<file path="src/rtl/hpu_reset_sequencer_if.sv">
// Soft-reset handshake bundle between the regif, the BSK cache, the cache
// and the datapath on one side and hpu_reset_sequencer on the other.
// master: the environment (regif / cache / datapath) driving requests and acks.
// slave : the sequencer answering them.
interface hpu_reset_sequencer_if;
  logic       hpu_reset;
  logic       hpu_reset_done;
  logic       reset_bsk_cache;
  logic       reset_bsk_cache_done;
  logic       reset_cache;
  logic       pipe_idle;
  logic       seq_busy;
  logic [2:0] seq_stage;
  logic       timeout_err;

  modport master (
    output hpu_reset,
    output reset_bsk_cache_done,
    output pipe_idle,
    input  hpu_reset_done,
    input  reset_bsk_cache,
    input  reset_cache,
    input  seq_busy,
    input  seq_stage,
    input  timeout_err
  );

  modport slave (
    input  hpu_reset,
    input  reset_bsk_cache_done,
    input  pipe_idle,
    output hpu_reset_done,
    output reset_bsk_cache,
    output reset_cache,
    output seq_busy,
    output seq_stage,
    output timeout_err
  );
endinterface

</file>
<file path="src/rtl/hpu_reset_sequencer.sv">
// HPU soft-reset sequencer (prc_clk domain).
// On a hpu_reset request: reset the BSK cache and wait for its ack, strobe
// reset_cache for CACHE_RST_CYCLES cycles, wait for the pipeline to drain,
// then hold hpu_reset_done until the request is released.
// Optional feature macro: HPU_RESET_SEQ_TIMEOUT_EN adds a watchdog on the
// BSK_RST and DRAIN wait states that sets a sticky timeout_err and forces
// the FSM forward. Without it timeout_err is tied low.
module hpu_reset_sequencer #(
  parameter int CACHE_RST_CYCLES = 16,
  parameter int TIMEOUT_CYCLES   = 65536
) (
  input  logic                  prc_clk,
  input  logic                  prc_arst,
  hpu_reset_sequencer_if.slave  seq_if
);

  localparam int CNT_MAX = (CACHE_RST_CYCLES > TIMEOUT_CYCLES) ? CACHE_RST_CYCLES : TIMEOUT_CYCLES;
  localparam int CNT_W   = $clog2(CNT_MAX + 1);

  typedef enum logic [2:0] {
    IDLE      = 3'd0,
    BSK_RST   = 3'd1,
    CACHE_RST = 3'd2,
    DRAIN     = 3'd3,
    DONE      = 3'd4
  } state_e;

  state_e             state_q, state_d;
  logic [CNT_W-1:0]   cnt_q, cnt_d;
  logic               done_q;
  logic               bsk_q;
  logic               rc_q;
  logic               busy_q;
  logic [2:0]         stage_q;

`ifdef HPU_RESET_SEQ_TIMEOUT_EN
  logic               err_q, err_d;
  logic               wd_hit;
`endif

  // Next-state: cnt_q doubles as the CACHE_RST strobe counter, the
  // "first BSK_RST cycle" marker (zero means first cycle, stale ack ignored)
  // and, when built, the wait-state watchdog.
  always_comb begin
    state_d = state_q;
    cnt_d   = cnt_q;
`ifdef HPU_RESET_SEQ_TIMEOUT_EN
    err_d   = err_q;
    wd_hit  = (cnt_q == CNT_W'(TIMEOUT_CYCLES - 1));
`endif
    case (state_q)
      IDLE: begin
        cnt_d = '0;
        if (seq_if.hpu_reset) begin
          state_d = BSK_RST;
`ifdef HPU_RESET_SEQ_TIMEOUT_EN
          err_d   = 1'b0;
`endif
        end
      end
      BSK_RST: begin
        if ((cnt_q != '0) && seq_if.reset_bsk_cache_done) begin
          state_d = CACHE_RST;
          cnt_d   = '0;
        end
`ifdef HPU_RESET_SEQ_TIMEOUT_EN
        else if (wd_hit) begin
          state_d = CACHE_RST;
          cnt_d   = '0;
          err_d   = 1'b1;
        end else begin
          cnt_d = cnt_q + CNT_W'(1);
        end
`else
        else begin
          // Only needs to be non-zero after the first cycle.
          cnt_d = CNT_W'(1);
        end
`endif
      end
      CACHE_RST: begin
        if (cnt_q == CNT_W'(CACHE_RST_CYCLES - 1)) begin
          state_d = DRAIN;
          cnt_d   = '0;
        end else begin
          cnt_d = cnt_q + CNT_W'(1);
        end
      end
      DRAIN: begin
        if (seq_if.pipe_idle) begin
          state_d = DONE;
          cnt_d   = '0;
        end
`ifdef HPU_RESET_SEQ_TIMEOUT_EN
        else if (wd_hit) begin
          state_d = DONE;
          cnt_d   = '0;
          err_d   = 1'b1;
        end else begin
          cnt_d = cnt_q + CNT_W'(1);
        end
`endif
      end
      DONE: begin
        if (!seq_if.hpu_reset) begin
          state_d = IDLE;
        end
      end
      default: begin
        state_d = IDLE;
        cnt_d   = '0;
      end
    endcase
  end

  // State, counter and all outputs registered; outputs decode the next state
  // so they change on the same edge as the state.
  always_ff @(posedge prc_clk or posedge prc_arst) begin
    if (prc_arst) begin
      state_q <= IDLE;
      cnt_q   <= '0;
      done_q  <= 1'b0;
      bsk_q   <= 1'b0;
      rc_q    <= 1'b0;
      busy_q  <= 1'b0;
      stage_q <= 3'd0;
`ifdef HPU_RESET_SEQ_TIMEOUT_EN
      err_q   <= 1'b0;
`endif
    end else begin
      state_q <= state_d;
      cnt_q   <= cnt_d;
      done_q  <= (state_d == DONE);
      bsk_q   <= (state_d == BSK_RST);
      rc_q    <= (state_d == CACHE_RST);
      busy_q  <= (state_d != IDLE);
      stage_q <= state_d;
`ifdef HPU_RESET_SEQ_TIMEOUT_EN
      err_q   <= err_d;
`endif
    end
  end

  assign seq_if.hpu_reset_done  = done_q;
  assign seq_if.reset_bsk_cache = bsk_q;
  assign seq_if.reset_cache     = rc_q;
  assign seq_if.seq_busy        = busy_q;
  assign seq_if.seq_stage       = stage_q;
`ifdef HPU_RESET_SEQ_TIMEOUT_EN
  assign seq_if.timeout_err     = err_q;
`else
  assign seq_if.timeout_err     = 1'b0;
`endif

endmodule

</file>
<file path="src/flat_wrapper.sv">
// flat-port wrapper written by rule: the top's interface ports become plain ports
module hpu_reset_sequencer_flat 
#(
  parameter int CACHE_RST_CYCLES = 16,
  parameter int TIMEOUT_CYCLES   = 65536
)
  (prc_clk, prc_arst, seq_if_hpu_reset, seq_if_reset_bsk_cache_done, seq_if_pipe_idle, seq_if_hpu_reset_done, seq_if_reset_bsk_cache, seq_if_reset_cache, seq_if_seq_busy, seq_if_seq_stage, seq_if_timeout_err);
  hpu_reset_sequencer_if seq_if_i ();
  input  logic prc_clk;
  input  logic prc_arst;
  input wire logic [$bits(seq_if_i.hpu_reset)-1:0] seq_if_hpu_reset;
  input wire logic [$bits(seq_if_i.reset_bsk_cache_done)-1:0] seq_if_reset_bsk_cache_done;
  input wire logic [$bits(seq_if_i.pipe_idle)-1:0] seq_if_pipe_idle;
  output wire logic [$bits(seq_if_i.hpu_reset_done)-1:0] seq_if_hpu_reset_done;
  output wire logic [$bits(seq_if_i.reset_bsk_cache)-1:0] seq_if_reset_bsk_cache;
  output wire logic [$bits(seq_if_i.reset_cache)-1:0] seq_if_reset_cache;
  output wire logic [$bits(seq_if_i.seq_busy)-1:0] seq_if_seq_busy;
  output wire logic [$bits(seq_if_i.seq_stage)-1:0] seq_if_seq_stage;
  output wire logic [$bits(seq_if_i.timeout_err)-1:0] seq_if_timeout_err;
  assign seq_if_i.hpu_reset = seq_if_hpu_reset;
  assign seq_if_i.reset_bsk_cache_done = seq_if_reset_bsk_cache_done;
  assign seq_if_i.pipe_idle = seq_if_pipe_idle;
  assign seq_if_hpu_reset_done = seq_if_i.hpu_reset_done;
  assign seq_if_reset_bsk_cache = seq_if_i.reset_bsk_cache;
  assign seq_if_reset_cache = seq_if_i.reset_cache;
  assign seq_if_seq_busy = seq_if_i.seq_busy;
  assign seq_if_seq_stage = seq_if_i.seq_stage;
  assign seq_if_timeout_err = seq_if_i.timeout_err;
  hpu_reset_sequencer #(.CACHE_RST_CYCLES(CACHE_RST_CYCLES), .TIMEOUT_CYCLES(TIMEOUT_CYCLES)) u_core (.prc_clk(prc_clk), .prc_arst(prc_arst), .seq_if(seq_if_i));
endmodule
</file>
<file path="config.mk">
export PLATFORM = ihp-sg13g2
export DESIGN_NAME = hpu_reset_sequencer_flat
export DESIGN_NICKNAME = d
export VERILOG_FILES = /design/src/rtl/hpu_reset_sequencer_if.sv /design/src/rtl/hpu_reset_sequencer.sv /design/src/flat_wrapper.sv
export SDC_FILE = /design/constraint.sdc
export NUM_CORES = 1
export LEC_CHECK = 0
export BUFFER_PORTS_ARGS = -buffer_cell sg13g2_buf_2
export CAP_MARGIN = 20
export CELL_PAD_IN_SITES_DETAIL_PLACEMENT = 1
export CELL_PAD_IN_SITES_GLOBAL_PLACEMENT = 1
export CORE_AREA = 20 20 112 97
export CTS_CLUSTER_DIAMETER = 30
export DETAILED_ROUTE_END_ITERATION = 10
export DIE_AREA = 0 0 132 117
export PLACE_DENSITY = 0.7
export SLEW_MARGIN = 20
export SYNTH_ARGS = -nofsm -noshare
export SYNTH_HDL_FRONTEND = slang
export SYNTH_SLANG_ARGS = --single-unit
export TNS_END_PERCENT = 1
</file>
<file path="constraint.sdc">
create_clock -name prc_clk -period 1.3 [get_ports prc_clk]
set_input_delay 0 -clock prc_clk [delete_from_list [all_inputs] [get_ports prc_clk]]
set_output_delay 0 -clock prc_clk [all_outputs]
set_load 0.02 [all_outputs]
</file>
==> results.py, run 1 <==
metrics = {
    "grt": {
        "top_usage_layer": "Metal2",
        "use_metal2_pct": 11.7,
        "use_metal4_pct": 0.0606,
        "grt_overflow_total": 0,
        "grt_pass1_wl_mm": 9.09,
        "first_global_vias": 1468,
        "antenna_found_initial": 0,
        "grt_max_degree": 9,
        "gr-usage-metal3_pct": 8.89,
        "globalRouteTotalUtil_pct": 5.08,
    },
    "floorplan": {
        "core_sq_um": 6580,
        "io_pins": 13,
        "die_h_um": 117,
        "initial_core_util_pct": 39.7,
        "num_rows": 19,
        "chipWidth_um": 132,
        "nWellTaps": 0,
        "die_area_sq_um": 15400,
    },
    "sta": {
        "fmax_mhz": 809,
        "setup_ws_ns": 0.0635,
        "worst_pin_slew_ns": 0.400,
        "fin_crit_sh_pct": 95.1,
        "setup_viol": 0,
        "min_period_ns": 1.24,
        "fin_worst_skew_ns": 0.00436,
        "maxSlewHeadroom_pct": 84.1,
        "whs_ns": 0.0506,
        "finalHoldViolations": 0,
        "slew_viol_final": 0,
        "drv_fanout": 0,
    },
    "routing": {
        "postRouteAntennaNets": 0,
        "viasPerCell": 6.51,
        "wl_per_cell_um": 26.8,
        "first_pass_iters": 4,
        "wirelength_mm": 5.58,
        "drt_iter0_markers": 107,
        "drcViolationCount": 0,
        "vias": 1355,
    },
    "flow_run": {
        "max_cap_viol_count": 0,
    },
    "power": {
        "p_total_mw": 2.21,
        "vdd_ir_drop_max_v": 0.00526,
        "p_leak_nw": 223,
        "power_density_nw_per_um2": 761,
    },
    "final_layout": {
        "fillers": 474,
        "diodes": 0,
        "design_area_sq_um": 2900,
        "nNetsFinal": 214,
        "drive_above_1_share_pct": 13.5,
        "syn2layout_area_growth_pct": 11.0,
        "final_cell_mix": "buf_1 (21), dfrbpq_1 (21), inv_1 (15), buf_2 (15), nand3_1 (14)",
    },
    "worst_setup_path": {
        "arrival_ns": 1.31,
        "endpoint_kind": "flip-flop",
        "worst-setup-path-type": "flip-flop to flip-flop",
        "critPathLaunchType": "flip-flop",
        "crit_required_ns": 1.38,
        "cp_max_fo": 5,
    },
    "placement": {
        "pre_cts_ws_ns": 0.0535,
        "dpl.hpwl_mm": 4.26,
        "io_buffers": 11,
        "gp_congestion": 0.480,
        "placed_area_sq_um": 2750,
    },
    "synth": {
        "ys_types": 30,
        "synth-main-ff-cell": "dfrbpq_1",
        "ys_seq_elements": 23,
        "syn_area_sq_um": 2620,
        "synth_nets": 180,
        "syn_avg_cell_area_sq_um": 15.0,
        "syn-instance-count": 175,
        "yosysWarnings": 1,
        "ys_seq_area_share_pct": 43.1,
    },
    "clocking": {
        "insertion_delay_ns": 0.20,
        "cts_tree": "done",
        "htreeDepth": 2,
        "root_buffer": "buf_4",
        "clk_pin_slew_ns": 0.05,
        "cts_buffers": 5,
        "clockBufferDepth": 2,
        "cts_sinks": 23,
    },
    "hold_path": {
        "hold_path.class": "input port to flip-flop",
    },
    "status": {
        "status": "finished, final reports clean",
    },
}
==> worst max-delay path, stage by stage (launching register included) <==
cell	delay [ns]
dfrbpq_1	0.22
nand4_1	0.27
nor4_1	0.37
a21o_1	0.19
nand3_1	0.07
==> timing repair <==
action                                  4_1_cts  5_1_grt
setup buffers                                 0        4
hold endpoints to repair                      2        0
hold buffers                                  2        0
endpoints found under the setup margin        0       12
resized for setup                             0        6
==> worst paths after layout <==
check | cells past startpoint | to | start | slack, ns
setup / recovery | 4 | u_core.cnt_q[13]$_DFFE_PP0P_ | u_core.cnt_q[1]$_DFFE_PP0P_ | 0.06
hold / removal | 3 | u_core.seq_if.reset_cache$_DFF_PP0_ | seq_if_reset_bsk_cache_done | 0.05
setup reg to reg | 4 | u_core.cnt_q[13]$_DFFE_PP0P_ | u_core.cnt_q[1]$_DFFE_PP0P_ | 0.06
hold reg to reg | 1 | u_core.seq_if.reset_bsk_cache$_DFF_PP0_ | u_core.state_q[1]$_DFF_PP0_ | 0.35
max in group asynchronous | 3 | u_core.seq_if.seq_busy$_DFF_PP0_ | prc_arst | 0.88
min in group asynchronous | 2 | u_core.cnt_q[7]$_DFFE_PP0P_ | prc_arst | 0.09
==> flip-flops by register name (all words and copies together), names as in the netlist <==
name,cells
u_core.seq_if.reset_cache,1
u_core.seq_if.hpu_reset_done,1
u_core.state_q,2
u_core.seq_if.reset_bsk_cache,1
u_core.seq_if.seq_busy,1
u_core.cnt_q,17
==> per-stage QoR <==
stage	setup TNS, ns	std cells	util (%)
floorplan	0	175	-
global placement	0	196	41.7
detailed placement	0	196	41.7
CTS	0	204	43.4
global route	-0.0290	208	44.1
finish	0	208	44.1
==> cell type report <==
cell class | count | area [sq um] | share of cell area, %
multi-input cells | 126 | 1290 | 44.4
flip-flops and latches | 23 | 1130 | 38.9
repair buffers | 38 | 321 | 11.1
inverters | 14 | 76.2 | 2.63
clock buffers | 5 | 72.6 | 2.50
tie cells | 1 | 7.26 | 0.250
clock inverters | 1 | 5.44 | 0.188
==> kinds of logic after synthesis <==
family | count (synthesis) | synth area share, %
AOI/OAI and AO/OA | 37 | 14.7
buffers and inverters | 25 | 7.63
DFF | 23 | 43.1
muxes | 4 | 2.77
other | 1 | 0.277
and+or+nand+nor | 85 | 31.6
==> cell usage after synthesis, drive strengths merged (2+ instances only) <==
cell type / number / area share [%]
dfrbpq: 23 / 43
inv: 14 / 2.9
nand3: 14 / 4.9
nor2: 14 / 3.9
o21ai: 13 / 4.5
buf: 11 / 4.7
nor4: 11 / 5.0
nand2b: 10 / 3.5
a21oi: 9 / 3.1
nand4: 9 / 3.7
a21o: 8 / 3.9
nand2: 7 / 2.1
a22oi: 5 / 2.1
and2: 5 / 1.7
and4: 4 / 2.2
mux2: 4 / 2.8
nor2b: 3 / 1.3
or2: 3 / 1.0
a221oi: 2 / 1.1
nor3: 2 / 0.69
==> layer usage <==
metal,vias up,wire [um]
Metal5,-,0
Metal4,0,41
Metal3,9,2690
Metal2,639,2850
Metal1,707,-
==> power by group <==
part,switching (mW),internal [mW],total [mW]
sequential,0.0606,1.11,1.17
clock,0.165,0.144,0.310
combinational,0.434,0.297,0.731
(Power assumes the default switching activity.)
==> run 2: changes to the inputs <==
- ABC_AREA: unset -> 0
- CORE_AREA: 20 20 112 97 -> 20 20 117 101
- DIE_AREA: 0 0 132 117 -> 0 0 137 121
- PLACE_DENSITY: 0.7 -> 0.64
==> results.py, run 2 (synthesized netlist as in run 1, its figures left out) <==
metrics = {
    "worst_setup_path": {
        "slowest_delay_ns": 0.29,
        "r2r_slack_ns": 0.08,
        "endpoint_kind": "flip-flop",
        "worstPathCellList": "nand4_1 > buf_1 > nor4_2 > and4_1 > o21ai_1",
        "path_delay_family": "simple AND/OR/NAND/NOR gates",
        "r2r_start": "u_core.cnt_q[2]$_DFFE_PP0P_",
        "crit_required_ns": 1.38,
        "r2r-end": "u_core.cnt_q[16]$_DFFE_PP0P_",
        "critPathBufInv": 1,
        "arrival_ns": 1.29,
        "worst-r2r-cell-count": 5,
        "critPathLaunchType": "flip-flop",
        "worst-setup-path-type": "flip-flop to flip-flop",
        "cp_slowest_cell": "nor4_2",
        "cp_max_fo": 6,
    },
    "clocking": {
        "clk_pin_slew_ns": 0.05,
        "htreeDepth": 2,
        "cts_buffers": 5,
        "clockBufferDepth": 2,
        "root_buffer": "buf_4",
        "cts_sinks": 23,
        "cts_tree": "done",
        "insertion_delay_ns": 0.20,
    },
    "sta": {
        "rsz0062_at_grt": "yes",
        "setup_ws_ns": 0.0846,
        "worst_pin_slew_ns": 0.279,
        "drv_fanout": 0,
        "setup_viol": 0,
        "fmax_mhz": 823,
        "fin_worst_skew_ns": 0.00879,
        "maxSlewHeadroom_pct": 88.9,
        "min_period_ns": 1.22,
        "slew_viol_final": 0,
        "finalHoldViolations": 0,
        "fin_crit_sh_pct": 93.5,
        "final.setup.tns_ns": 0,
        "whs_ns": 0.0573,
    },
    "hold_path": {
        "holdPathStages": 3,
        "min_from": "seq_if_reset_bsk_cache_done",
        "hold_end": "u_core.state_q[0]$_DFF_PP0_",
        "hold_path.class": "input port to flip-flop",
    },
    "grt": {
        "globalRouteTotalUtil_pct": 5.07,
        "grt_max_degree": 9,
        "grt_overflow_total": 0,
        "grt_pass1_wl_mm": 9.19,
        "first_global_vias": 1414,
        "antenna_found_initial": 0,
    },
    "final_layout": {
        "final-seq-area_sq_um": 1130,
        "multiInputGateArea_sq_um": 1310,
        "diodes": 0,
        "regMostFlops": "u_core.cnt_q",
        "drive_above_1_share_pct": 11.7,
        "final_cell_mix": "buf_1 (23), dfrbpq_1 (23), inv_1 (15)",
        "fillers": 533,
        "largest_reg_flops": 17,
        "reg_top3": "u_core.cnt_q (17), u_core.state_q (2)",
        "nNetsFinal": 212,
        "syn2layout_area_growth_pct": 10.8,
        "instances_no_fill": 206,
    },
    "routing": {
        "drt_iter0_markers": 70,
        "drcViolationCount": 0,
        "vias": 1409,
        "wirelength_mm": 5.90,
        "wl_per_cell_um": 28.6,
        "viasPerCell": 6.84,
        "first_pass_iters": 4,
        "postRouteAntennaNets": 0,
    },
    "power": {
        "power_frac_seq_pct": 53.1,
        "power_density_nw_per_um2": 756,
        "cellInternalPower_mw": 1.53,
        "p_comb_share_pct": 32.8,
        "p_sw_share_pct": 30.3,
        "p_clk_share_pct": 14.1,
        "vdd_ir_drop_max_v": 0.00571,
        "p_leak_nw": 264,
        "p_switching_uw": 663,
    },
    "floorplan": {
        "io_pins": 13,
        "initial_core_util_pct": 35.9,
        "die_h_um": 121,
        "nWellTaps": 0,
        "num_rows": 20,
        "chipWidth_um": 137,
        "core_sq_um": 7290,
        "die_area_sq_um": 16600,
    },
    "placement": {
        "pre_cts_ws_ns": 0.0843,
        "dpl.hpwl_mm": 4.46,
        "io_buffers": 11,
        "dp.cells": 198,
        "gp_congestion": 0.479,
    },
    "status": {
        "status": "finished, final reports clean",
    },
    "flow_run": {
        "max_cap_viol_count": 0,
    },
}
==> run 2: cell count changes in the layout (fill, tap and decap cells not counted), sizes merged <==
cell  delta
buf      -2
==> run 2: what timing repair did <==
item | 4_1_cts | 5_1_grt
gates resized for setup | 0 | 4
hold buffers | 2 | 0
endpoints found under the hold margin | 3 | 0
setup endpoints to repair | 0 | 11
setup buffers | 0 | 0
==> run 2: layer usage <==
layer / GRT usage (%) / up-vias / wire length [um]
Metal1: - / 707 / -
Metal2: 13.0 / 667 / 3080
Metal3: 8.02 / 32 / 2590
Metal4: 0 / 3 / 211
Metal5: 0 / - / 18
==> run 2: stage by stage <==
| step | util, % | power [mW] | instance area [sq um] |
|---|---|---|---|
| 4_1_cts | 39.4 | 2.20 | 2870 |
| 3_5_place_dp | 37.8 | 1.88 | 2760 |
| 3_3_place_gp | 37.8 | 1.87 | 2760 |
| 6_report | 39.8 | 2.19 | 2900 |
| 5_1_grt | 39.8 | 2.32 | 2900 |
| 2_1_floorplan | - | 1.66 | 2620 |
==> run 2: worst reg2reg max path: stages (launching register included) <==
cell      delay, ns
dfrbpq_1       0.23
nand4_1        0.13
buf_1          0.15
nor4_2         0.29
and4_1         0.23
o21ai_1        0.07
==> run 2: power groups by stage <==
stage,logic (mW),registers (mW),clock network (mW)
after floorplan,0.456,1.21,0
after global placement,0.689,1.18,0
after detailed placement,0.706,1.18,0
after CTS,0.718,1.16,0.318
after global routing,0.797,1.17,0.351
final,0.718,1.16,0.310
==> run 2: layout make-up <==
type | instances | area share [%]
clock buffer | 5 | 2.50
clock inverter | 1 | 0.188
inverter | 14 | 2.63
multi-input combinational | 126 | 45.2
sequential | 23 | 38.9
tie | 1 | 0.250
timing repair buffer | 36 | 10.3
==> run 2: how the worst max path moves through the flow <==
stage | startpoint | end | slack, ns | cells past startpoint
final | u_core.cnt_q[2]$_DFFE_PP0P_ | u_core.cnt_q[16]$_DFFE_PP0P_ | 0.08 | 5
after floorplan | u_core.state_q[1]$_DFF_PP0_ | u_core.cnt_q[10]$_DFFE_PP0P_ | 0.23 | 5
after global placement | u_core.state_q[0]$_DFF_PP0_ | u_core.cnt_q[10]$_DFFE_PP0P_ | 0.13 | 5
after detailed placement | u_core.cnt_q[2]$_DFFE_PP0P_ | u_core.cnt_q[12]$_DFFE_PP0P_ | 0.08 | 5
after CTS | u_core.cnt_q[2]$_DFFE_PP0P_ | u_core.cnt_q[12]$_DFFE_PP0P_ | 0.03 | 5
after global routing | u_core.cnt_q[2]$_DFFE_PP0P_ | u_core.cnt_q[16]$_DFFE_PP0P_ | -0.01 | 5
==> run 3: changes to the inputs <==
- RECOVER_POWER: unset -> 100
==> results.py, run 3 (synthesized netlist as in run 1, its figures left out) <==
metrics = {
    "worst_setup_path": {
        "worstPathCellList": "nand4_1 > buf_1 > nor4_2 > and4_1 > o21ai_1",
        "startpoint": "u_core.cnt_q[3]$_DFFE_PP0P_",
        "crit_required_ns": 1.38,
        "cp_max_fo": 6,
        "endpoint": "u_core.cnt_q[16]$_DFFE_PP0P_",
        "arrival_ns": 1.29,
        "r2r_slack_ns": 0.09,
        "path_delay_family": "simple AND/OR/NAND/NOR gates",
        "r2r-end": "u_core.cnt_q[16]$_DFFE_PP0P_",
        "slowest_delay_ns": 0.29,
        "cp.depth": 5,
        "critPathBufInv": 1,
        "r2r_start": "u_core.cnt_q[3]$_DFFE_PP0P_",
        "worst-r2r-cell-count": 5,
        "endpoint_kind": "flip-flop",
        "worst-setup-path-type": "flip-flop to flip-flop",
        "cp_slowest_cell": "nor4_2",
        "critPathLaunchType": "flip-flop",
    },
    "clocking": {
        "clockBufferDepth": 2,
        "cts_tree": "done",
        "cts_buffers": 5,
        "insertion_delay_ns": 0.20,
        "root_buffer": "buf_4",
        "cts_sinks": 23,
        "clk_pin_slew_ns": 0.05,
        "htreeDepth": 2,
    },
    "floorplan": {
        "core_sq_um": 7290,
        "die_h_um": 121,
        "initial_core_util_pct": 35.9,
        "nWellTaps": 0,
        "num_rows": 20,
        "chipWidth_um": 137,
        "io_pins": 13,
        "die_area_sq_um": 16600,
    },
    "power": {
        "power_frac_seq_pct": 53.4,
        "vdd_ir_drop_max_v": 0.00571,
        "p_total_mw": 2.18,
        "p_leak_nw": 263,
        "p_clk_share_pct": 14.2,
        "p_switching_uw": 666,
        "power_density_nw_per_um2": 754,
        "p_comb_share_pct": 32.3,
        "p_sw_share_pct": 30.6,
        "cellInternalPower_mw": 1.51,
    },
    "placement": {
        "dpl.hpwl_mm": 4.46,
        "pre_cts_ws_ns": 0.0843,
        "io_buffers": 11,
        "gp_congestion": 0.479,
    },
    "final_layout": {
        "fin_util_pct": 39.6,
        "reg_top3": "u_core.cnt_q (17), u_core.state_q (2)",
        "largest_reg_flops": 17,
        "regMostFlops": "u_core.cnt_q",
        "final_common_cell": "buf_1",
        "syn2layout_area_growth_pct": 10.3,
        "drive_above_1_share_pct": 8.25,
        "diodes": 0,
        "final_cell_mix": "buf_1 (30), dfrbpq_1 (23), inv_1 (15)",
        "nNetsFinal": 212,
    },
    "sta": {
        "worst_pin_slew_ns": 0.284,
        "fin_crit_sh_pct": 93.2,
        "finalHoldViolations": 0,
        "whs_ns": 0.0573,
        "setup_ws_ns": 0.0883,
        "maxSlewHeadroom_pct": 88.7,
        "fin_worst_skew_ns": 0.00674,
        "min_period_ns": 1.21,
        "drv_fanout": 0,
        "rsz0062_at_grt": "yes",
        "setup_viol": 0,
        "fmax_mhz": 825,
        "slew_viol_final": 0,
    },
    "hold_path": {
        "hold_path.class": "input port to flip-flop",
        "min_from": "seq_if_reset_bsk_cache_done",
    },
    "routing": {
        "drt_iter0_markers": 67,
        "wl_metal4_um": 105,
        "wl_metal3_mm": 2.63,
        "postRouteAntennaNets": 0,
        "drcViolationCount": 0,
        "first_pass_iters": 4,
        "vias": 1410,
        "wl_per_cell_um": 28.7,
        "wirelength_mm": 5.91,
        "viasPerCell": 6.84,
        "drt-metal2-wl_mm": 3.18,
    },
    "grt": {
        "grt_pass1_wl_mm": 9.19,
        "grt_max_degree": 9,
        "grt_overflow_total": 0,
        "globalRouteTotalUtil_pct": 5.07,
        "first_global_vias": 1414,
        "antenna_found_initial": 0,
    },
    "status": {
        "status": "finished, final reports clean",
    },
    "flow_run": {
        "max_cap_viol_count": 0,
    },
}
==> run 3: changes by cell type in the layout (fill, tap and decap cells not counted) <==
cell and delta:
buf_2 -7, buf_1 +7
==> run 3: cell type report <==
| type | instances | area (sq um) |
|---|---|---|
| flip-flops and latches | 23 | 1130 |
| multi-input cells | 126 | 1310 |
| inverters | 14 | 76.2 |
| clock inverters | 1 | 5.44 |
| tie cells | 1 | 7.26 |
| clock buffers | 5 | 72.6 |
| repair buffers | 36 | 287 |
| fillers | 537 | 4410 |
==> run 3: stage by stage <==
step                      instance area, sq um  setup TNS, ns  std cells
after CTS                                 2870              0        206
after floorplan                           2620              0        175
after detailed placement                  2760              0        198
after global placement                    2760              0        198
after global routing                      2890        -0.0233        206
final                                     2890              0        206
==> run 3: how the worst min path moves through the flow <==
| stage | endpoint | slack (ns) | cells past startpoint |
|---|---|---|---|
| 6_report | u_core.state_q[0]$_DFF_PP0_ | 0.06 | 3 |
| 3_3_place_gp | u_core.seq_if.seq_busy$_DFF_PP0_ | 0.19 | 3 |
| 3_5_place_dp | u_core.seq_if.seq_busy$_DFF_PP0_ | 0.19 | 3 |
| 5_1_grt | u_core.state_q[0]$_DFF_PP0_ | 0.05 | 3 |
| 2_1_floorplan | u_core.seq_if.seq_busy$_DFF_PP0_ | 0.1 | 2 |
| 4_1_cts | u_core.state_q[0]$_DFF_PP0_ | 0.05 | 3 |
==> run 3: repair_timing <==
item | CTS | global route
hold buffers | 2 | 0
endpoints found under the setup margin | 0 | 11
hold endpoints to repair | 3 | 0
gates resized for setup | 0 | 4
setup buffers | 0 | 0
==> run 3: power groups by stage <==
stage	clock (mW)	sequential, mW	combinational, mW
detailed placement	0	1.18	0.706
finish	0.310	1.16	0.704
CTS	0.318	1.16	0.718
global route	0.351	1.17	0.781
global placement	0	1.18	0.689
floorplan	0	1.21	0.456
==> run 3: per-layer routing <==
layer / up-vias / track usage [%] / share of wire (%)
Metal5: - / 0 / 0
Metal2: 681 / 13.0 / 54
Metal4: 0 / 0 / 1.8
Metal3: 23 / 8.02 / 44
Metal1: 706 / - / -
==> run 3: worst reg2reg max path, delay by kind of cell, from the launching register on <==
kind,cells,stage delay [ns]
simple gates,3,0.65
flops,1,0.23
buf+inv,1,0.15
compound gates,1,0.07
